The PDK used here is ASAP7 with modified .lib files: the timing, capacitance and power values were changed, while the .lef, .gds and wire RC files are unchanged. All results below are for the modified .lib, and differ from what the original PDK gives.

[src/rtl/affine_ctrl.sv]
// Affine-processor sequencer: fetches instruction words from an external ROM
// addressed by pc, decodes ALU and special (wait/jump/halt) ops, and presents
// registered ALU control and operand fields one clock after fetch.

package affine_pkg;

  // Instruction field widths, MSB to LSB: OP, I2, I1, RD, RS.
  localparam int unsigned OP_W   = 6;
  localparam int unsigned IMM_W  = 8;
  localparam int unsigned REG_W  = 3;
  localparam int unsigned INST_W = OP_W + 2 * IMM_W + 2 * REG_W;

  // Bit positions of each field inside the instruction word.
  localparam int unsigned RS_LSB = 0;
  localparam int unsigned RD_LSB = RS_LSB + REG_W;
  localparam int unsigned I1_LSB = RD_LSB + REG_W;
  localparam int unsigned I2_LSB = I1_LSB + IMM_W;
  localparam int unsigned OP_LSB = I2_LSB + IMM_W;

  // Special operations, selected by OP[1:0] when OP[3:2] == 2'b11.
  typedef enum logic [1:0] {
    SP_WAITH = 2'b00,
    SP_WAITL = 2'b01,
    SP_JMP   = 2'b10,
    SP_HALT  = 2'b11
  } spec_op_t;

endpackage

module affine_ctrl #(
  parameter int P      = 5,
  parameter int W_INST = affine_pkg::INST_W
) (
  input  logic              clk,
  input  logic              reset,
  input  logic [W_INST-1:0] instr,
  input  logic              hs,
  output logic [P-1:0]      pc,
  output logic [5:0]        ctrl,
  output logic [2:0]        rd,
  output logic [2:0]        rs,
  output logic [7:0]        imm1,
  output logic [7:0]        imm2,
  output logic              reg_we,
  output logic              busy,
  output logic              halted
);

  import affine_pkg::*;

  typedef enum logic [1:0] {
    ST_RUN  = 2'b00,
    ST_WAIT = 2'b01,
    ST_HALT = 2'b10
  } state_t;

  localparam logic [P-1:0] PC_ONE = 1;

  // Instruction fields
  logic [OP_W-1:0]  op;
  logic [IMM_W-1:0] f_i2;
  logic [IMM_W-1:0] f_i1;
  logic [REG_W-1:0] f_rd;
  logic [REG_W-1:0] f_rs;

  assign op   = instr[OP_LSB +: OP_W];
  assign f_i2 = instr[I2_LSB +: IMM_W];
  assign f_i1 = instr[I1_LSB +: IMM_W];
  assign f_rd = instr[RD_LSB +: REG_W];
  assign f_rs = instr[RS_LSB +: REG_W];

  logic     is_special;
  spec_op_t sp_op;
  logic     wait_ok;

  // Handshake synchroniser
  logic hs_m;
  logic hs_s;

  // Registered state and its next values
  state_t       state, state_n;
  logic [P-1:0] pc_n;
  logic [P-1:0] pc_inc;
  logic [5:0]   ctrl_n;
  logic [2:0]   rd_n, rs_n;
  logic [7:0]   imm1_n, imm2_n;
  logic         reg_we_n;

  assign is_special = (op[3:2] == 2'b11);
  assign sp_op      = spec_op_t'(op[1:0]);
  // WAITH proceeds on hs_s high, WAITL on hs_s low; OP[0] picks the polarity.
  assign wait_ok    = op[0] ? ~hs_s : hs_s;
  assign pc_inc     = pc + PC_ONE;

  // Two-flop synchroniser for the asynchronous switch input.
  always_ff @(posedge clk or posedge reset) begin
    if (reset) begin
      hs_m <= 1'b0;
      hs_s <= 1'b0;
    end else begin
      hs_m <= hs;
      hs_s <= hs_m;
    end
  end

  // State, program counter and registered decode outputs.
  always_ff @(posedge clk or posedge reset) begin
    if (reset) begin
      state  <= ST_RUN;
      pc     <= '0;
      ctrl   <= '0;
      rd     <= '0;
      rs     <= '0;
      imm1   <= '0;
      imm2   <= '0;
      reg_we <= 1'b0;
    end else begin
      state  <= state_n;
      pc     <= pc_n;
      ctrl   <= ctrl_n;
      rd     <= rd_n;
      rs     <= rs_n;
      imm1   <= imm1_n;
      imm2   <= imm2_n;
      reg_we <= reg_we_n;
    end
  end

  // Next-state decode; non-ALU cycles clear ctrl/reg_we and keep operand fields.
  always_comb begin
    state_n  = state;
    pc_n     = pc;
    ctrl_n   = '0;
    rd_n     = rd;
    rs_n     = rs;
    imm1_n   = imm1;
    imm2_n   = imm2;
    reg_we_n = 1'b0;

    unique case (state)
      ST_RUN: begin
        if (!is_special) begin
          pc_n     = pc_inc;
          ctrl_n   = op;
          rd_n     = f_rd;
          rs_n     = f_rs;
          imm1_n   = f_i1;
          imm2_n   = f_i2;
          reg_we_n = 1'b1;
        end else begin
          unique case (sp_op)
            SP_WAITH, SP_WAITL: begin
              if (wait_ok) pc_n = pc_inc;
              else         state_n = ST_WAIT;
            end
            SP_JMP:  pc_n    = P'(f_i1);
            SP_HALT: state_n = ST_HALT;
            default: state_n = ST_RUN;
          endcase
        end
      end

      ST_WAIT: begin
        if (wait_ok) begin
          pc_n    = pc_inc;
          state_n = ST_RUN;
        end
      end

      ST_HALT: state_n = ST_HALT;

      default: state_n = ST_RUN;
    endcase
  end

  assign busy   = (state == ST_WAIT);
  assign halted = (state == ST_HALT);

endmodule

[config.mk]
export PLATFORM = asap7
export DESIGN_NAME = affine_ctrl
export DESIGN_NICKNAME = d
export VERILOG_FILES = /design/src/rtl/affine_ctrl.sv
export SDC_FILE = /design/constraint.sdc
export NUM_CORES = 1
export LEC_CHECK = 0
export BUFFER_PORTS_ARGS = -buffer_cell BUFx2_ASAP7_75t_R
export CAP_MARGIN = 10
export CORE_ASPECT_RATIO = 0.6
export CORE_UTILIZATION = 47
export CORNER = TC
export DETAILED_ROUTE_END_ITERATION = 10
export PLACE_DENSITY_LB_ADDON = 0.1
export SLEW_MARGIN = 40
export SYNTH_ARGS = -nofsm -noshare
export SYNTH_HDL_FRONTEND = slang
export SYNTH_SLANG_ARGS = --single-unit
export TC_NLDM_LIB_FILES = /design/modified/asap7sc7p5t_AO_RVT_TT_nldm_211120.lib /design/modified/asap7sc7p5t_INVBUF_RVT_TT_nldm_220122.lib /design/modified/asap7sc7p5t_OA_RVT_TT_nldm_211120.lib /design/modified/asap7sc7p5t_SIMPLE_RVT_TT_nldm_211120.lib /design/modified/asap7sc7p5t_SEQ_RVT_TT_nldm_220123.lib
export TNS_END_PERCENT = 50
[constraint.sdc]
# times in ps, capacitances in fF
create_clock -name clk -period 400 [get_ports clk]
set_clock_uncertainty 5 [all_clocks]
set_input_delay 80 -clock clk [delete_from_list [all_inputs] [get_ports clk]]
set_output_delay 80 -clock clk [all_outputs]
set_load 1 [all_outputs]
[asap7_excerpts/config.mk]
# From asap7/config.mk (excerpt)
# A value set with ?= is a default, which the design's own settings replace.
export DONT_USE_CELLS          = *x1p*_ASAP7* *xp*_ASAP7*
export DONT_USE_CELLS          += SDF* ICG*
export MIN_ROUTING_LAYER       ?= M2
export MIN_CLK_ROUTING_LAYER   ?= M4
export MAX_ROUTING_LAYER       ?= M7
[asap7_excerpts/tech.lef]
# From asap7/lef/asap7_tech_1x_201209.lef (excerpt)
LAYER M2
  TYPE ROUTING ;
  DIRECTION HORIZONTAL ;
  WIDTH 0.018 ;
  PITCH 0.045 0.036 ;
END M2
LAYER M3
  TYPE ROUTING ;
  DIRECTION VERTICAL ;
  PITCH 0.036 ;
  WIDTH 0.018 ;
END M3
LAYER M4
  TYPE ROUTING ;
  DIRECTION HORIZONTAL ;
  PITCH 0.048 ;
  WIDTH 0.024 ;
END M4
LAYER M5
  TYPE ROUTING ;
  DIRECTION VERTICAL ;
  PITCH 0.048 ;
  WIDTH 0.024 ;
END M5
LAYER M6
  TYPE ROUTING ;
  DIRECTION HORIZONTAL ;
  PITCH 0.064 ;
  WIDTH 0.032 ;
END M6
LAYER M7
  TYPE ROUTING ;
  DIRECTION VERTICAL ;
  PITCH 0.064 ;
  WIDTH 0.032 ;
  TYPE ROUTING ;
  DIRECTION VERTICAL ;
END M7
# From asap7/lef/asap7sc7p5t_28_R_1x_220121a.lef (excerpt)
SITE asap7sc7p5t
  CLASS CORE ;
  SIZE 0.054 BY 0.270 ;
END asap7sc7p5t
[asap7_excerpts/setRC.tcl]
# From asap7/setRC.tcl (excerpt)
# kohm/um and fF/um, for estimates until the routed wires are extracted.
set_layer_rc -layer M2 -resistance 4.62311E-02 -capacitance 1.84542E-01
set_layer_rc -layer M3 -resistance 3.63251E-02 -capacitance 1.53955E-01
set_layer_rc -layer M4 -resistance 2.03083E-02 -capacitance 1.89434E-01
set_layer_rc -layer M5 -resistance 1.93005E-02 -capacitance 1.71593E-01
set_layer_rc -layer M6 -resistance 1.18619E-02 -capacitance 1.76146E-01
set_layer_rc -layer M7 -resistance 1.25311E-02 -capacitance 1.47030E-01
set_wire_rc -signal -resistance 3.23151E-02 -capacitance 1.73323E-01
set_wire_rc -clock -resistance 5.13971E-02 -capacitance 1.44549E-01
[asap7_excerpts/modified/cells.lib]
/* modified .lib (not the original values) */
/* Excerpt of the modified library that the flow read. Cells: for some kinds of gate, the type with
   the most total area after synthesis of run 1. Some cells of the worst setup path after layout of
   run 1 are included. Some of that path's arcs have their delay table, with only the index points
   near the path's slews and loads. Further tables are examples, with their first few index points
   only. Units and nominal conditions, the same in each file, are given once. Other cells,
   attributes and tables are omitted. */
/* /design/modified/asap7sc7p5t_AO_RVT_TT_nldm_211120.lib (modified) */
library (asap7sc7p5t_AO_RVT_TT_nldm_211120) {
  delay_model : table_lookup;
  capacitive_load_unit (1,ff);
  leakage_power_unit : "1pW";
  time_unit : "1ps";
  voltage_unit : "1V";
  nom_voltage : 0.7;
  lu_table_template (delay_template_7x7_x1) {
    variable_1 : input_net_transition;
    variable_2 : total_output_net_capacitance;
  }
  cell (AO21x1_ASAP7_75t_R) {
    area : 0.08748;
    leakage_power () {
      value : 118.906;
    }
    pin (Y) {
      direction : output;
      function : "(A1 * A2) + (B)";
      max_capacitance : 46.08;
      timing () {
        related_pin : "A1";
        timing_sense : positive_unate;
        timing_type : combinational;
        cell_rise (delay_template_7x7_x1) {
          index_1 ("5, 10");
          index_2 ("0.72, 1.44");
          values ( \
            "27.2622, 32.613", \
            "29.0737, 34.4219" \
          );
        }
      }
    }
    pin (A1) {
      direction : input;
      capacitance : 0.711712;
    }
    pin (A2) {
      direction : input;
      capacitance : 0.729626;
    }
    pin (B) {
      direction : input;
      capacitance : 0.730543;
    }
  }
}
/* /design/modified/asap7sc7p5t_INVBUF_RVT_TT_nldm_220122.lib (modified) */
library (asap7sc7p5t_INVBUF_RVT_TT_nldm_211120) {
  lu_table_template (delay_template_7x7_x1) {
    variable_1 : input_net_transition;
    variable_2 : total_output_net_capacitance;
  }
  power_lut_template (power_template_7x7_x1) {
    variable_1 : input_transition_time;
    variable_2 : total_output_net_capacitance;
  }
  cell (BUFx2_ASAP7_75t_R) {
    area : 0.0729;
    leakage_power () {
      value : 174.625;
    }
    pin (Y) {
      direction : output;
      function : "A";
      max_capacitance : 92.16;
      timing () {
        related_pin : "A";
        timing_sense : positive_unate;
        timing_type : combinational;
        cell_rise (delay_template_7x7_x1) {
          index_1 ("20, 40");
          index_2 ("1.44, 2.88");
          values ( \
            "31.5349, 36.2313", \
            "39.2333, 44.0768" \
          );
        }
      }
    }
    pin (A) {
      direction : input;
      capacitance : 0.699905;
    }
  }
  cell (INVx1_ASAP7_75t_R) {
    area : 0.04374;
    leakage_power () {
      value : 39.3923;
    }
    pin (Y) {
      direction : output;
      function : "!A";
      max_capacitance : 46.08;
      internal_power () {
        related_pin : "A";
        rise_power (power_template_7x7_x1) {
          index_1 ("5, 10, 20");
          index_2 ("0.72, 1.44, 2.88");
          values ( \
            "0.136165, 0.139728, 0.142135", \
            "0.130185, 0.133547, 0.134576", \
            "0.128089, 0.130213, 0.134437" \
          );
        }
      }
    }
    pin (A) {
      direction : input;
      capacitance : 0.638526;
    }
  }
  cell (INVx2_ASAP7_75t_R) {
    area : 0.05832;
    pin (Y) {
      direction : output;
      function : "!A";
      max_capacitance : 92.16;
      timing () {
        related_pin : "A";
        timing_sense : negative_unate;
        timing_type : combinational;
        cell_rise (delay_template_7x7_x1) {
          index_1 ("20, 40, 80, 160");
          index_2 ("1.44, 2.88, 5.76");
          values ( \
            "14.2812, 19.1168, 26.8068", \
            "19.1809, 25.9077, 35.8764", \
            "25.8321, 35.143, 49.1494", \
            "34.8644, 47.7112, 67.4193" \
          );
        }
      }
    }
    pin (A) {
      direction : input;
      capacitance : 1.22859;
    }
  }
}
/* /design/modified/asap7sc7p5t_OA_RVT_TT_nldm_211120.lib (modified) */
library (asap7sc7p5t_OA_RVT_TT_nldm_211120) {
  lu_table_template (delay_template_7x7_x1) {
    variable_1 : input_net_transition;
    variable_2 : total_output_net_capacitance;
  }
  power_lut_template (power_template_7x7_x1) {
    variable_1 : input_transition_time;
    variable_2 : total_output_net_capacitance;
  }
  cell (OA21x2_ASAP7_75t_R) {
    area : 0.10206;
    leakage_power () {
      value : 181.378;
    }
    pin (Y) {
      direction : output;
      function : "(A1 * B) + (A2 * B)";
      max_capacitance : 92.16;
      timing () {
        related_pin : "A1";
        timing_sense : positive_unate;
        timing_type : combinational;
        cell_rise (delay_template_7x7_x1) {
          index_1 ("5, 10");
          index_2 ("1.44, 2.88, 5.76");
          values ( \
            "34.2869, 40.2817, 50.6866", \
            "36.7591, 42.7498, 53.1419" \
          );
        }
      }
      internal_power () {
        related_pin : "B";
        when : "(!A1 * A2)";
        rise_power (power_template_7x7_x1) {
          index_1 ("5, 10");
          index_2 ("1.44, 2.88");
          values ( \
            "0.173348, 0.181725", \
            "0.169653, 0.177777" \
          );
        }
      }
    }
    pin (A1) {
      direction : input;
      capacitance : 0.521403;
    }
    pin (A2) {
      direction : input;
      capacitance : 0.549798;
    }
    pin (B) {
      direction : input;
      capacitance : 0.538295;
    }
  }
}
/* /design/modified/asap7sc7p5t_SIMPLE_RVT_TT_nldm_211120.lib (modified) */
library (asap7sc7p5t_SIMPLE_RVT_TT_nldm_211120) {
  lu_table_template (delay_template_7x7_x1) {
    variable_1 : input_net_transition;
    variable_2 : total_output_net_capacitance;
  }
  cell (AND2x2_ASAP7_75t_R) {
    area : 0.08748;
    leakage_power () {
      value : 205.207;
    }
    pin (Y) {
      direction : output;
      function : "(A * B)";
      max_capacitance : 92.16;
      timing () {
        related_pin : "A";
        timing_sense : positive_unate;
        timing_type : combinational;
        cell_rise (delay_template_7x7_x1) {
          index_1 ("20, 40");
          index_2 ("2.88, 5.76, 11.52");
          values ( \
            "30.2579, 37.3706, 50.6419", \
            "34.657, 41.8764, 55.1884" \
          );
        }
      }
    }
    pin (A) {
      direction : input;
      capacitance : 0.555825;
    }
    pin (B) {
      direction : input;
      capacitance : 0.60527;
    }
  }
  cell (NAND2x1_ASAP7_75t_R) {
    area : 0.08748;
    leakage_power () {
      value : 109.483;
    }
    pin (Y) {
      direction : output;
      function : "(!A) + (!B)";
      max_capacitance : 46.08;
      timing () {
        related_pin : "A";
        timing_sense : negative_unate;
        timing_type : combinational;
        cell_rise (delay_template_7x7_x1) {
          index_1 ("5, 10");
          index_2 ("0.72, 1.44");
          values ( \
            "19.5089, 25.0816", \
            "22.7339, 28.4895" \
          );
        }
      }
    }
    pin (A) {
      direction : input;
      capacitance : 1.25753;
    }
    pin (B) {
      direction : input;
      capacitance : 1.25772;
    }
  }
  cell (NOR2x1_ASAP7_75t_R) {
    area : 0.08748;
    leakage_power () {
      value : 95.1928;
    }
    pin (Y) {
      direction : output;
      function : "(!A * !B)";
      max_capacitance : 46.08;
      timing () {
        related_pin : "A";
        timing_sense : negative_unate;
        timing_type : combinational;
        cell_rise (delay_template_7x7_x1) {
          index_1 ("5, 10, 20");
          index_2 ("0.72, 1.44");
          values ( \
            "15.0038, 19.5394", \
            "17.4345, 22.0059", \
            "21.2938, 26.3806" \
          );
        }
      }
    }
    pin (A) {
      direction : input;
      capacitance : 1.2517;
    }
    pin (B) {
      direction : input;
      capacitance : 1.27147;
    }
  }
  cell (OR2x2_ASAP7_75t_R) {
    area : 0.08748;
    leakage_power () {
      value : 211.762;
    }
    pin (Y) {
      direction : output;
      function : "(A) + (B)";
      max_capacitance : 92.16;
      timing () {
        related_pin : "A";
        timing_sense : positive_unate;
        timing_type : combinational;
        cell_rise (delay_template_7x7_x1) {
          index_1 ("5, 10, 20");
          index_2 ("1.44, 2.88");
          values ( \
            "20.3722, 24.0869", \
            "22.3147, 26.047", \
            "26.0224, 29.7065" \
          );
        }
      }
    }
    pin (A) {
      direction : input;
      capacitance : 0.547254;
    }
    pin (B) {
      direction : input;
      capacitance : 0.562425;
    }
  }
  cell (TIEHIx1_ASAP7_75t_R) {
    area : 0.04374;
    leakage_power () {
      value : 0.710235;
    }
    pin (H) {
      direction : output;
      function : "1";
    }
  }
  cell (XNOR2x1_ASAP7_75t_R) {
    area : 0.17496;
    leakage_power () {
      value : 169.614;
    }
    pin (Y) {
      direction : output;
      function : "(A * B) + (!A * !B)";
      max_capacitance : 46.08;
      timing () {
        related_pin : "A";
        timing_sense : positive_unate;
        timing_type : combinational;
        when : "B";
        cell_rise (delay_template_7x7_x1) {
          index_1 ("5, 10, 20");
          index_2 ("0.72, 1.44, 2.88");
          values ( \
            "20.9663, 23.3299, 27.1014", \
            "22.5278, 24.7874, 28.6455", \
            "25.9328, 28.1811, 32.0845" \
          );
        }
      }
    }
    pin (A) {
      direction : input;
      capacitance : 1.86906;
    }
    pin (B) {
      direction : input;
      capacitance : 1.86511;
    }
  }
}
/* /design/modified/asap7sc7p5t_SEQ_RVT_TT_nldm_220123.lib (modified) */
library (asap7sc7p5t_SEQ_RVT_TT_nldm_220123) {
  lu_table_template (delay_template_7x7) {
    variable_1 : input_net_transition;
    variable_2 : total_output_net_capacitance;
  }
  power_lut_template (passive_power_template_7x1) {
    variable_1 : input_transition_time;
  }
  cell (DFFASRHQNx1_ASAP7_75t_R) {
    area : 0.37908;
    leakage_power () {
      value : 227.958;
    }
    pin (QN) {
      direction : output;
      function : "IQN";
      max_capacitance : 46.08;
      timing () {
        related_pin : "CLK";
        timing_sense : non_unate;
        timing_type : rising_edge;
        cell_fall (delay_template_7x7) {
          index_1 ("20, 40, 80");
          index_2 ("1.44, 2.88");
          values ( \
            "104.94, 120.028", \
            "114.344, 129.437", \
            "127.986, 143.083" \
          );
        }
      }
    }
    pin (CLK) {
      direction : input;
      capacitance : 0.45827;
      internal_power () {
        when : "(!D * !RESETN * !SETN * !QN)";
        rise_power (passive_power_template_7x1) {
          index_1 ("5, 10");
          values ( \
            "0.352458, 0.348623" \
          );
        }
      }
    }
    pin (D) {
      direction : input;
      capacitance : 0.556062;
    }
    pin (RESETN) {
      direction : input;
      capacitance : 0.732392;
    }
    pin (SETN) {
      direction : input;
      capacitance : 1.06866;
    }
    ff (IQN,IQNN) {
      clear : "!SETN";
      clocked_on : "CLK";
      next_state : "!D";
      preset : "!RESETN";
    }
  }
}
The following results are with the modified .lib, not the original.
[Cells and area after synthesis of run 1, for the excerpt's cell types]
Instances and area
  DFFASRHQNx1: number 38, area 14.405 µm²
  OA21x2: number 31, area 3.164 µm²
  INVx1: number 46, area 2.012 µm²
  OR2x2: number 23, area 2.012 µm²
  AND2x2: number 9, area 0.787 µm²
  AO21x1: number 9, area 0.787 µm²
  BUFx2: number 6, area 0.437 µm²
  NAND2x1: number 4, area 0.350 µm²
  NOR2x1: number 4, area 0.350 µm²
  XNOR2x1: number 1, area 0.175 µm²
  TIEHIx1: number 1, area 0.044 µm²
  types not in the excerpt (20): number 31, area 3.587 µm²
  all cells: number 203, area 28.110 µm²

[Slew, load and delay along the final worst setup path of run 1]
Extracted parasitics: loads include the wires, and delays are computed at the effective capacitance, not at the whole load.
Start of the path
  kind: reg2out
  launch clock arrival: 81.5 ps
Arcs
  DFFASRHQNx1: pins CLK -> QN, transitions rise -> fall, wire delay to the input 0.0 ps, slew at the input 52.7 ps, fanout 2, load 2.21 fF, cell delay 126.7 ps
  INVx2: pins A -> Y, transitions fall -> rise, wire delay to the input 0.1 ps, slew at the input 56.3 ps, fanout 4, load 3.45 fF, cell delay 31.8 ps
  AND2x2: pins A -> Y, transitions rise -> rise, wire delay to the input 0.3 ps, slew at the input 37.9 ps, fanout 5, load 5.59 fF, cell delay 40.7 ps
  BUFx2: pins A -> Y, transitions rise -> rise, wire delay to the input 0.8 ps, slew at the input 35.4 ps, fanout 1, load 1.12 fF, cell delay 36.3 ps
At the end point
  arrival: 318.4 ps
  required time: 315.0 ps
  path slack: -3.4 ps

The following results are with the modified .lib, not the original.
==> results_tabular.tex, run 1 <==
\begin{tabular}{lr}
\hline
Metric & Value \\
\hline
\multicolumn{2}{l}{\textbf{Logic synthesis}} \\
Count of state elements after synthesis & 38 \\
Yosys synthesis warning count & 1 \\
Cell area after technology mapping & 28.1 um\^{}2 \\
Avg Inst Size Synth & 0.138 um\^{}2 \\
Distinct cells, synth & 31 \\
Proportion of register bits with asynchronous set or reset after synthesis & 100\% \\
Flip-flop cell with the highest count after synthesis & DFFASRHQNx1\_ASAP7\_75t\_R \\
Sequential share of the synthesized area & 51.2\% \\
Post-synthesis cell count & 203 \\
\multicolumn{2}{l}{\textbf{Clock network}} \\
Clock root buffer master & BUFx2\_ASAP7\_75t\_R \\
CTS H-tree lvls & 2 \\
Clock tree from TritonCTS & built \\
Skew-Pair Late Insertion Delay & 83 ps \\
Number of clock buffers inserted by TritonCTS & 5 \\
CTS clock-pin slew for the worst setup and hold paths & 53 ps \\
Number of clock sinks seen by CTS & 38 \\
Longest Clk Path Bufs & 2 \\
\multicolumn{2}{l}{\textbf{Placed design}} \\
Count of input and output buffers & 66 \\
Routability congestion estimate from global placement & 0.551 \\
Placement-stage cell area & 35.8 um\^{}2 \\
Detailed-placement wirelength estimate & 457 um \\
Placed cell count & 347 \\
\multicolumn{2}{l}{\textbf{Timing}} \\
Setup slack after layout & -3.39 ps \\
Final worst path period share & 101\% \\
Count of final setup violators & 1 \\
Rel. slew slack & 54.8\% \\
Slew Limit Fails & 0 \\
Top achievable clock speed & 2480 MHz \\
Worst hold slack & 12.8 ps \\
Unrepaired setup endpoints after global routing & true \\
Post-route setup TNS & -3.39 ps \\
Final Hold Viols & 0 \\
Clock period minus final worst setup slack & 403 ps \\
Worst-margin pin slew & 145 ps \\
\multicolumn{2}{l}{\textbf{Layout}} \\
Filler-free cell count of the finished design & 364 \\
Diode count & 0 \\
\# nets final & 353 \\
Layout overhead on the synthesized area & 32.4\% \\
Cell area after layout & 37.2 um\^{}2 \\
Fraction of final layout cells with drive strength greater than 1 & 51.6\% \\
\multicolumn{2}{l}{\textbf{Routing}} \\
\# DRC & 0 \\
Number of vias after detailed routing & 2231 \\
Antenna violation net count after detailed routing & 0 \\
Mean number of vias per cell & 6.13 \\
Total Wirelength & 593 um \\
Detailed router's first-iteration violation count & 65 \\
Count of TritonRoute iterations in the first routing pass & 3 \\
Post-DR wirelength/cell & 1.63 um \\
\multicolumn{2}{l}{\textbf{Power and ir drop}} \\
Leakage power total & 27.7 nW \\
Overall power consumption & 0.498 mW \\
Worst vdd rail ir drop & 7050 uV \\
PwrDens & 13400 mW/mm\^{}2 \\
\multicolumn{2}{l}{\textbf{GRT}} \\
Global routing usage summed across all routing layers & 7.62\% \\
Pin count of the biggest net entering global routing & 39 \\
Wire length of the first global-routing pass & 946 um \\
Via count of the first global-routing pass & 1990 \\
GRT overflow & 0 \\
\multicolumn{2}{l}{\textbf{Floorplan}} \\
Floorplan row count & 21 \\
Die outline area & 95.8 um\^{}2 \\
Starting density of the core & 49.9\% \\
Chip height & 7.99 um \\
Number of I/O pins & 67 \\
Die width & 12.0 um \\
Total core area & 56.3 um\^{}2 \\
\multicolumn{2}{l}{\textbf{Min path}} \\
Beginning of the worst hold path & instr[25] \\
Hold Path End & ctrl[3] \\
Classification of the worst-slack hold path & in2reg \\
Hold path cells & 2 \\
\multicolumn{2}{l}{\textbf{Status}} \\
Run status & finished with violations \\
Violated checks & setup timing \\
\multicolumn{2}{l}{\textbf{Critical path}} \\
Category of the worst setup path launch point & flip-flop \\
R2R depth & 6 \\
Type of element capturing the critical path & output port \\
Endpoint required time on the critical path & 315 ps \\
Beginning of the critical path & state[0] \\
Endpoint of the lowest-slack register-to-register path & pc[3] \\
CP Max Fanout & 5 \\
Arrival time at the worst endpoint & 318 ps \\
Worst reg-to-reg setup slack & 5 ps \\
Worst reg2reg startpoint & pc[0] \\
Type of the setup path with the least slack & reg2out \\
\multicolumn{2}{l}{\textbf{Job}} \\
Count of max-cap constraint violations & 0 \\
\hline
\end{tabular}
-- metal layers --
metal,GRT usage [%],vias up,wire (um)
M2,19.6,1170,241
M5,2.41,0,21
M7,0,-,0
M4,3.56,38,80
M3,12.4,188,249
M1,-,835,-
M6,0,0,0
-- synth_stat cells, types with 3 or more instances --
cell type	n	share of area, %
OA21x2_ASAP7_75t_R	31	11
AND2x2_ASAP7_75t_R	9	2.8
DFFASRHQNx1_ASAP7_75t_R	38	51
BUFx2_ASAP7_75t_R	6	1.6
AND3x1_ASAP7_75t_R	3	0.93
OR2x2_ASAP7_75t_R	23	7.2
AO21x1_ASAP7_75t_R	9	2.8
AO32x1_ASAP7_75t_R	4	1.7
OR3x1_ASAP7_75t_R	4	1.2
INVx1_ASAP7_75t_R	46	7.2
NOR2x1_ASAP7_75t_R	4	1.2
NAND2x1_ASAP7_75t_R	4	1.2
-- critical path, stage by stage (launching register included) --
cell and delay (ps):
DFFASRHQNx1_ASAP7_75t_R 127, INVx2_ASAP7_75t_R 32, AND2x2_ASAP7_75t_R 41, BUFx2_ASAP7_75t_R 36
-- layout by cell type, fill, tap and decap left out, drive strengths merged --
cell / count
AND3: 3
OAI21: 2
AOI21: 2
AO32: 4
OR4: 3
AOI22: 1
INV: 48
NAND2: 4
NOR2: 4
AO21: 10
OA211: 1
AOI221: 1
AND4: 1
OA21: 31
TIEHI: 38
XNOR2: 2
OR3: 5
XOR2: 1
BUF: 88
AO22: 1
DFFASRHQN: 38
OR2: 24
AND2: 9
AO221: 1
-- stage by stage --
stage / setup slack (ps) / utilization (%)
after global placement: -15.0 / 63.5
after global routing: -14.7 / 66.1
after detailed placement: -21.0 / 63.5
final: -3.39 / 66.1
after floorplan: -1.24 / -
after CTS: -10.5 / 65.3
-- registers in the layout, indices dropped and copies added, names as in the netlist, 2 cells and up --
name,cells
state,2
imm2,8
ctrl,6
rd,3
rs,3
pc,5
imm1,8
-- what timing repair did --
item | in CTS | in global routing
pin swaps | 0 | 3
setup buffers | 2 | 3
endpoints found under the setup margin | 27 | 7
hold buffers | 4 | 1
gates resized for setup | 5 | 6
hold endpoints to repair | 4 | 1
-- worst max-delay path by stage --
stage | endpoint | slack, ps | cells past startpoint
final | busy | -3 | 3
after floorplan | pc[3] | -1 | 7
after global routing | busy | -15 | 3
after detailed placement | imm1[1] | -21 | 5
after global placement | imm1[1] | -15 | 5
after CTS | busy | -11 | 3
-- kinds of logic after synthesis --
kind of cell | count (synthesis) | synth area share, %
xor+xnor | 3 | 1.76
flops | 38 | 51.2
simple gates | 53 | 16.9
buf+inv | 54 | 9.54
compound gates | 54 | 20.4
other cells | 1 | 0.156
-- area by class of cell --
type	instances	area (um^2)
fillers	333	19.1
flip-flops and latches	38	14.4
multi-input cells	110	11.0
repair buffers	83	6.28
inverters	46	2.16
tie cells	38	1.66
well taps	42	1.22
clock buffers	5	0.365
clock inverters	2	0.131
-- power breakdown --
group	switching, mW	total, mW	internal, mW
combinational	0.109	0.234	0.125
clock	0.0364	0.0502	0.0138
sequential	0.0167	0.214	0.197
total	0.163	0.498	0.336
Note: power is estimated with default switching activity, not from simulation.
==> run 2: changes to the inputs <==
Settings changed: PLACE_DENSITY from default to 0.87, PLACE_DENSITY_LB_ADDON 0.1 to default.
The following results are with the modified .lib, not the original.
==> run 2 against run 1 <==
The run still ends with setup timing unresolved. Critical endpoint is now pc[3]. Sequential power is essentially flat. Final cell count is 1.4% higher. Design area up 1.3%. Routed wire length is 4.4% higher. Register-to-register slack got worse by 5 ps. Sequential cell count stayed put. Critical path depth increased by 3. Combinational power grew 5%. Power up 2.9%. Critical path type is now reg2reg. Largest cell class unchanged. Global-route usage about the same. Via count increased by 0.13%.
==> results_tabular.tex, run 2 (synthesis gave the netlist of run 1 again) <==
\begin{tabular}{lr}
\hline
Metric & Value \\
\hline
\multicolumn{2}{l}{\textbf{Status}} \\
Run status & finished with violations \\
Violated checks & setup timing \\
\multicolumn{2}{l}{\textbf{Routing}} \\
Antenna violation net count after detailed routing & 0 (unchanged) \\
Uppermost metal layer occupied by signal nets & M5 \\
\# DRC & 0 (unchanged) \\
Wire length on M4 & 82 um (+2.5\%) \\
Number of vias after detailed routing & 2234 (+0.13\%) \\
Detailed router's first-iteration violation count & 34 (-48\%) \\
Count of TritonRoute iterations in the first routing pass & 4 (+1) \\
Total Wirelength & 619 um (+4.4\%) \\
Mean number of vias per cell & 6.05 (-1.2\%) \\
Length of routed wiring on M2 & 253 um (+5.0\%) \\
Post-DR wirelength/cell & 1.68 um (+3.0\%) \\
Routed wl M3 & 265 um (+6.4\%) \\
\multicolumn{2}{l}{\textbf{Critical path}} \\
Crit path cell chain & BUFx3, BUFx4f, AOI21x1, OA21x2, OR2x2, OA211x2 \\
Endpoint required time on the critical path & 448 ps (+133 ps) \\
CP top delay family & compound AO/OA/AOI/OAI gates \\
Worst reg-to-reg setup slack & -0.2 ps (-5 ps) \\
Max stage delay on crit path & 128 ps (about the same) \\
Beginning of the critical path & state[0] \\
Arrival time at the worst endpoint & 449 ps (+130 ps) \\
Category of the worst setup path launch point & flip-flop \\
Crit path max-delay cell type & DFFASRHQNx1\_ASAP7\_75t\_R \\
R2R depth & 6 (unchanged) \\
Total buffers and inverters traversed by the critical path & 2 (unchanged) \\
Worst reg2reg startpoint & state[0] \\
Endpoint of the lowest-slack register-to-register path & pc[3] \\
Type of the setup path with the least slack & reg2reg \\
CP Max Fanout & 7 (+2) \\
Type of element capturing the critical path & flip-flop \\
\multicolumn{2}{l}{\textbf{Timing}} \\
Post-route setup TNS & -0.215 ps (+3.17 ps) \\
Rel. slew slack & 53.8\% (-0.99 points) \\
Top achievable clock speed & 2500 MHz (+0.79\%) \\
Unrepaired setup endpoints after global routing & true \\
Worst-margin pin slew & 148 ps (+3.15 ps) \\
Setup slack after layout & -0.215 ps (+3.17 ps) \\
Clock period minus final worst setup slack & 400 ps (-3.17 ps) \\
Final worst path period share & 100\% (-0.79 points) \\
Slew Limit Fails & 0 (unchanged) \\
Final Hold Viols & 0 (unchanged) \\
Worst hold slack & 4.64 ps (-8.16 ps) \\
Count of final setup violators & 1 (unchanged) \\
\multicolumn{2}{l}{\textbf{GRT}} \\
Via count of the first global-routing pass & 2071 (+4.1\%) \\
GRT overflow & 0 (unchanged) \\
Pin count of the biggest net entering global routing & 39 (unchanged) \\
Wire length of the first global-routing pass & 974 um (+3.0\%) \\
Global routing usage summed across all routing layers & 7.66\% (+0.037 points) \\
\multicolumn{2}{l}{\textbf{Layout}} \\
Final design utilization & 67.0\% (+0.88 points) \\
Diode count & 0 (unchanged) \\
Fraction of final layout cells with drive strength greater than 1 & 52.6\% (+1.0 points) \\
Top library cells by usage in the layout, fill and taps aside & 73 x BUFx2\_ASAP7\_75t\_R, 39 x INVx1\_ASAP7\_75t\_R, 38 x DFFASRHQNx1\_ASAP7\_75t\_R, 38 x TIEHIx1\_ASAP7\_75t\_R, 31 x OA21x2\_ASAP7\_75t\_R \\
Cell area after layout & 37.7 um\^{}2 (+1.3\%) \\
\# nets final & 358 (+1.4\%) \\
Most common cell after layout, fill and taps aside & BUFx2\_ASAP7\_75t\_R \\
Layout overhead on the synthesized area & 34.2\% \\
Largest registers in the final layout & imm1 (8), imm2 (8), ctrl (6) \\
Layout fillers & 328 (-1.5\%) \\
\multicolumn{2}{l}{\textbf{Floorplan}} \\
Total core area & 56.3 um\^{}2 (unchanged) \\
Floorplan row count & 21 (unchanged) \\
Die width & 12.0 um (unchanged) \\
Die outline area & 95.8 um\^{}2 (unchanged) \\
Starting density of the core & 49.9\% (unchanged) \\
Number of I/O pins & 67 (unchanged) \\
Chip height & 7.99 um (unchanged) \\
\multicolumn{2}{l}{\textbf{Job}} \\
Count of max-cap constraint violations & 0 (unchanged) \\
\multicolumn{2}{l}{\textbf{Clock network}} \\
Clock root buffer master & BUFx2\_ASAP7\_75t\_R \\
Number of clock sinks seen by CTS & 38 (unchanged) \\
Skew-Pair Late Insertion Delay & 80 ps (-3 ps) \\
Number of clock buffers inserted by TritonCTS & 5 (unchanged) \\
Longest Clk Path Bufs & 2 (unchanged) \\
CTS H-tree lvls & 2 (unchanged) \\
Clock tree from TritonCTS & built \\
CTS clock-pin slew for the worst setup and hold paths & 50 ps (-3 ps) \\
\multicolumn{2}{l}{\textbf{Placed design}} \\
Placement-stage cell area & 35.9 um\^{}2 (+0.24\%) \\
Count of input and output buffers & 66 (unchanged) \\
Detailed-placement wirelength estimate & 474 um (+3.9\%) \\
Routability congestion estimate from global placement & 0.535 (-2.9\%) \\
\multicolumn{2}{l}{\textbf{Min path}} \\
Hold path cells & 2 (unchanged) \\
Classification of the worst-slack hold path & in2reg \\
Hold Path End & hs\_m \\
Beginning of the worst hold path & hs \\
\multicolumn{2}{l}{\textbf{Power and ir drop}} \\
Overall power consumption & 0.513 mW (+2.9\%) \\
PwrDens & 13600 mW/mm\^{}2 (+1.6\%) \\
Worst vdd rail ir drop & 5330 uV (-24\%) \\
Leakage power total & 28.6 nW (+3.3\%) \\
\hline
\end{tabular}
-- run 2: cell types whose count changed in the layout (fill, tap and decap cells not counted) --
cell	before	now
BUFx3_ASAP7_75t_R	16	19
INVx3_ASAP7_75t_R	2	4
BUFx2_ASAP7_75t_R	72	73
INVx4_ASAP7_75t_R	2	0
INVx1_ASAP7_75t_R	41	39
BUFx4f_ASAP7_75t_R	0	1
AO21x1_ASAP7_75t_R	8	9
INVx2_ASAP7_75t_R	3	4
BUFx5_ASAP7_75t_R	0	1
AO21x2_ASAP7_75t_R	2	1
-- run 2: what timing repair did --
item | CTS | global route
setup endpoints to repair | 25 | 7
resized for setup | 2 | 7
endpoints found under the hold margin | 3 | 3
hold buffers | 3 | 1
setup buffers | 7 | 3
pin swaps | 0 | 1
-- run 2: worst max-delay path by stage --
stage | to | slack (ps) | depth (start not counted)
4_1_cts | pc[3] | 0.9 | 6
6_report | pc[3] | -0.2 | 6
5_1_grt | busy | -9 | 3
3_3_place_gp | imm1[0] | -7 | 5
2_1_floorplan | pc[3] | -1 | 7
3_5_place_dp | imm1[0] | -15 | 5
-- run 2: worst reg2reg max path, stage delays in order, from the launching register on --
cell	delay, ps
DFFASRHQNx1_ASAP7_75t_R	128
BUFx3_ASAP7_75t_R	47
BUFx4f_ASAP7_75t_R	35
AOI21x1_ASAP7_75t_R	43
OA21x2_ASAP7_75t_R	52
OR2x2_ASAP7_75t_R	22
OA211x2_ASAP7_75t_R	42
-- run 2: layout make-up --
type	count	area [um^2]	area share [%]
Timing Repair Buffer	88	6.74	17.9
Tap cell	42	1.22	3.25
Sequential cell	38	14.4	38.2
Tie cell	38	1.66	4.41
Inverter	46	2.16	5.72
Clock inverter	1	0.0729	0.193
Clock buffer	6	0.481	1.28
Multi-Input combinational cell	110	11.0	29.1
-- run 2: report_power, final --
group | internal [mW] | total (mW) | leakage [nW] | switching (mW)
clock network | 0.0183 | 0.0554 | 0.692 | 0.0371
logic | 0.131 | 0.246 | 22.5 | 0.115
registers | 0.197 | 0.212 | 5.40 | 0.0148
total | 0.346 | 0.513 | 28.6 | 0.167
-- run 2: metal layers --
metal	vias to the layer above	GRT usage, %
M1	845	-
M2	1194	20.2
M3	166	12.9
M4	29	3.15
M5	0	1.63
M6	0	0
M7	-	0
-- run 2: stage by stage --
stage / setup WS, ps / cells
3_5_place_dp: -15.1 / 348
4_1_cts: 0.940 / 365
6_report: -0.215 / 369
3_3_place_gp: -6.68 / 348
5_1_grt: -8.58 / 369
2_1_floorplan: -1.24 / 240
==> run 3: changes to the inputs <==
Settings changed: CORE_ASPECT_RATIO 0.6 to default.
The following results are with the modified .lib, not the original.
==> run 3 against run 2 <==
The flow now finishes without violations. Setup slack improved by 3.0 ps. First-iteration DRC count increased by 50%. Sequential cell count unchanged. Sequential power about the same. Power increased by 2.9%. Sequential share of layout area decreased by 1.3 points. Via count increased by 0.49%. Final cell count increased by 6.0%. Critical path depth decreased by 3. Non-clock buffer count increased by 7. Highest routed layer unchanged.
==> results_tabular.tex, run 3 (synthesis gave the netlist of run 1 again) <==
\begin{tabular}{lr}
\hline
Metric & Value \\
\hline
\multicolumn{2}{l}{\textbf{Floorplan}} \\
Number of I/O pins & 67 (unchanged) \\
Die width & 9.73 um (-19\%) \\
Die outline area & 94.7 um\^{}2 (-1.1\%) \\
Chip height & 9.73 um (+22\%) \\
Total core area & 58.0 um\^{}2 (+2.9\%) \\
Starting density of the core & 48.5\% (-1.4 points) \\
Floorplan row count & 28 (+33\%) \\
\multicolumn{2}{l}{\textbf{GRT}} \\
Via count of the first global-routing pass & 1994 (-3.7\%) \\
Global routing usage summed across all routing layers & 7.63\% (-0.027 points) \\
Pin count of the biggest net entering global routing & 39 (unchanged) \\
GRT overflow & 0 (unchanged) \\
Wire length of the first global-routing pass & 940 um (-3.5\%) \\
\multicolumn{2}{l}{\textbf{Timing}} \\
Clock period minus final worst setup slack & 397 ps (-2.96 ps) \\
Count of final setup violators & 0 (-1) \\
Final worst path period share & 99.3\% (-0.74 points) \\
Rel. slew slack & 53.8\% (about the same) \\
Worst-margin pin slew & 148 ps (-0.0248 ps) \\
Final Hold Viols & 0 (unchanged) \\
Top achievable clock speed & 2520 MHz (+0.74\%) \\
Unrepaired setup endpoints after global routing & true \\
Slew Limit Fails & 0 (unchanged) \\
\multicolumn{2}{l}{\textbf{Routing}} \\
Count of TritonRoute iterations in the first routing pass & 2 (-2) \\
Number of vias after detailed routing & 2245 (+0.49\%) \\
Post-DR wirelength/cell & 1.54 um (-8.2\%) \\
Antenna violation net count after detailed routing & 0 (unchanged) \\
Mean number of vias per cell & 5.74 (-5.2\%) \\
Detailed router's first-iteration violation count & 51 (+50\%) \\
Total Wirelength & 602 um (-2.7\%) \\
\# DRC & 0 (unchanged) \\
\multicolumn{2}{l}{\textbf{Layout}} \\
\# nets final & 365 (+2.0\%) \\
Final design utilization & 67.3\% (+0.38 points) \\
Most common cell after layout, fill and taps aside & BUFx2\_ASAP7\_75t\_R \\
Top library cells by usage in the layout, fill and taps aside & 74 x BUFx2\_ASAP7\_75t\_R, 39 x INVx1\_ASAP7\_75t\_R, 38 x DFFASRHQNx1\_ASAP7\_75t\_R, 38 x TIEHIx1\_ASAP7\_75t\_R, 31 x OA21x2\_ASAP7\_75t\_R \\
Fraction of final layout cells with drive strength greater than 1 & 53.7\% (+1.1 points) \\
Largest registers in the final layout & imm1 (8), imm2 (8), ctrl (6) \\
Layout overhead on the synthesized area & 38.8\% \\
Diode count & 0 (unchanged) \\
Filler-free cell count of the finished design & 391 (+6.0\%) \\
\multicolumn{2}{l}{\textbf{Clock network}} \\
Number of clock sinks seen by CTS & 38 (unchanged) \\
CTS clock-pin slew for the worst setup and hold paths & 53 ps (+3 ps) \\
Skew-Pair Late Insertion Delay & 81 ps (about the same) \\
Number of clock buffers inserted by TritonCTS & 5 (unchanged) \\
Clock root buffer master & BUFx2\_ASAP7\_75t\_R \\
CTS H-tree lvls & 2 (unchanged) \\
Clock tree from TritonCTS & built \\
Longest Clk Path Bufs & 2 (unchanged) \\
\multicolumn{2}{l}{\textbf{Critical path}} \\
Type of element capturing the critical path & output port \\
Crit path cell chain & BUFx3, AND2x2, BUFx3 \\
Cell with the most instances on the worst path & BUFx3\_ASAP7\_75t\_R \\
Crit path max-delay cell type & DFFASRHQNx1\_ASAP7\_75t\_R \\
Worst reg-to-reg setup slack & 9 ps (+9 ps) \\
Endpoint required time on the critical path & 315 ps (-133 ps) \\
CP Max Fanout & 5 (-2) \\
Type of the setup path with the least slack & reg2out \\
Category of the worst setup path launch point & flip-flop \\
Max stage delay on crit path & 125 ps (-2 ps) \\
Arrival time at the worst endpoint & 312 ps (-136 ps) \\
\multicolumn{2}{l}{\textbf{Power and ir drop}} \\
PwrDens & 13500 mW/mm\^{}2 (-0.58\%) \\
Switching Fraction & 32.5\% (about the same) \\
Part of the total power dissipated in combinational logic & 48.4\% (+0.5 points) \\
Proportion of power drawn by the clock network & 11.7\% (+0.9 points) \\
Switching Power & 0.171 mW (+2.9\%) \\
Worst vdd rail ir drop & 2830 uV (-47\%) \\
Internal power & 0.356 mW (+2.9\%) \\
Leakage power total & 30.4 nW (+6.6\%) \\
Part of the total power dissipated in sequential elements & 39.9\% (-1.4 points) \\
\multicolumn{2}{l}{\textbf{Placed design}} \\
Placed cell count & 364 (+4.6\%) \\
Count of input and output buffers & 66 (unchanged) \\
Detailed-placement wirelength estimate & 442 um (-6.9\%) \\
Routability congestion estimate from global placement & 0.529 (-1.1\%) \\
\multicolumn{2}{l}{\textbf{Min path}} \\
Classification of the worst-slack hold path & in2reg \\
\multicolumn{2}{l}{\textbf{Job}} \\
Count of max-cap constraint violations & 0 (unchanged) \\
\multicolumn{2}{l}{\textbf{Status}} \\
Run status & completed \\
\hline
\end{tabular}
## run 3: repair_timing
item	4_1_cts	5_1_grt
hold endpoints to repair	32	2
cloned	0	0
hold buffers	5	2
gates resized for setup	5	5
endpoints found under the setup margin	4	5
setup buffers	3	9
## run 3: worst paths after layout
kind / start / end / depth (start not counted)
min in group asynchronous: reset / imm2[7] / 3
min reg2reg: hs_m / hs_s / 1
min: instr[23] / ctrl[1] / 2
max: state[0] / halted / 3
max reg2reg: pc[0] / pc[3] / 6
max in group asynchronous: reset / state[0] / 3
## run 3: final cells by class
cell class,instances,area [um^2]
clock buffer,7,0.598
clock inverter,1,0.0875
sequential,38,14.4
inverter,46,2.13
multi-input combinational,110,11.0
tap,56,1.63
timing repair buffer,95,7.48
tie,38,1.66
fill,299,18.9
## run 3: routing by layer
| layer | GRT usage [%] | share of wire (%) | routed length, um |
|---|---|---|---|
| M2 | 16.7 | 35 | 210 |
| M3 | 14.7 | 48 | 290 |
| M4 | 2.45 | 9.6 | 58 |
| M5 | 3.65 | 7.0 | 42 |
| M6 | 0 | 0 | 0 |
| M7 | 0 | 0 | 0 |
## run 3: through the flow
step | setup slack, ps | hold WS [ps] | setup TNS (ps) | instance area [um^2] | total power [mW]
finish | 2.74 | 6.27 | 0 | 39.0 | 0.527
global route | -8.80 | 0.631 | -14.1 | 39.0 | 0.544
CTS | -6.58 | 1.32 | -6.89 | 38.0 | 0.516
detailed placement | 11.7 | 74.2 | 0 | 36.6 | 0.450
global placement | 14.5 | 73.1 | 0 | 36.5 | 0.447
floorplan | -1.24 | 57.8 | -1.24 | 29.8 | 0.388
## run 3: power by group through the flow
| stage | clock (mW) | combinational [mW] | sequential, mW |
|---|---|---|---|
| 2_1_floorplan | 0 | 0.169 | 0.218 |
| 3_5_place_dp | 0 | 0.231 | 0.218 |
| 6_report | 0.0619 | 0.255 | 0.210 |
| 4_1_cts | 0.0625 | 0.243 | 0.211 |
| 3_3_place_gp | 0 | 0.229 | 0.218 |
| 5_1_grt | 0.0661 | 0.266 | 0.212 |
## run 3: critical path: cells and delay by family (launching register included)
kind | cells | cell delay [ps]
flip-flops | 1 | 125
buffers and inverters | 2 | 76
AND/OR/NAND/NOR | 1 | 29
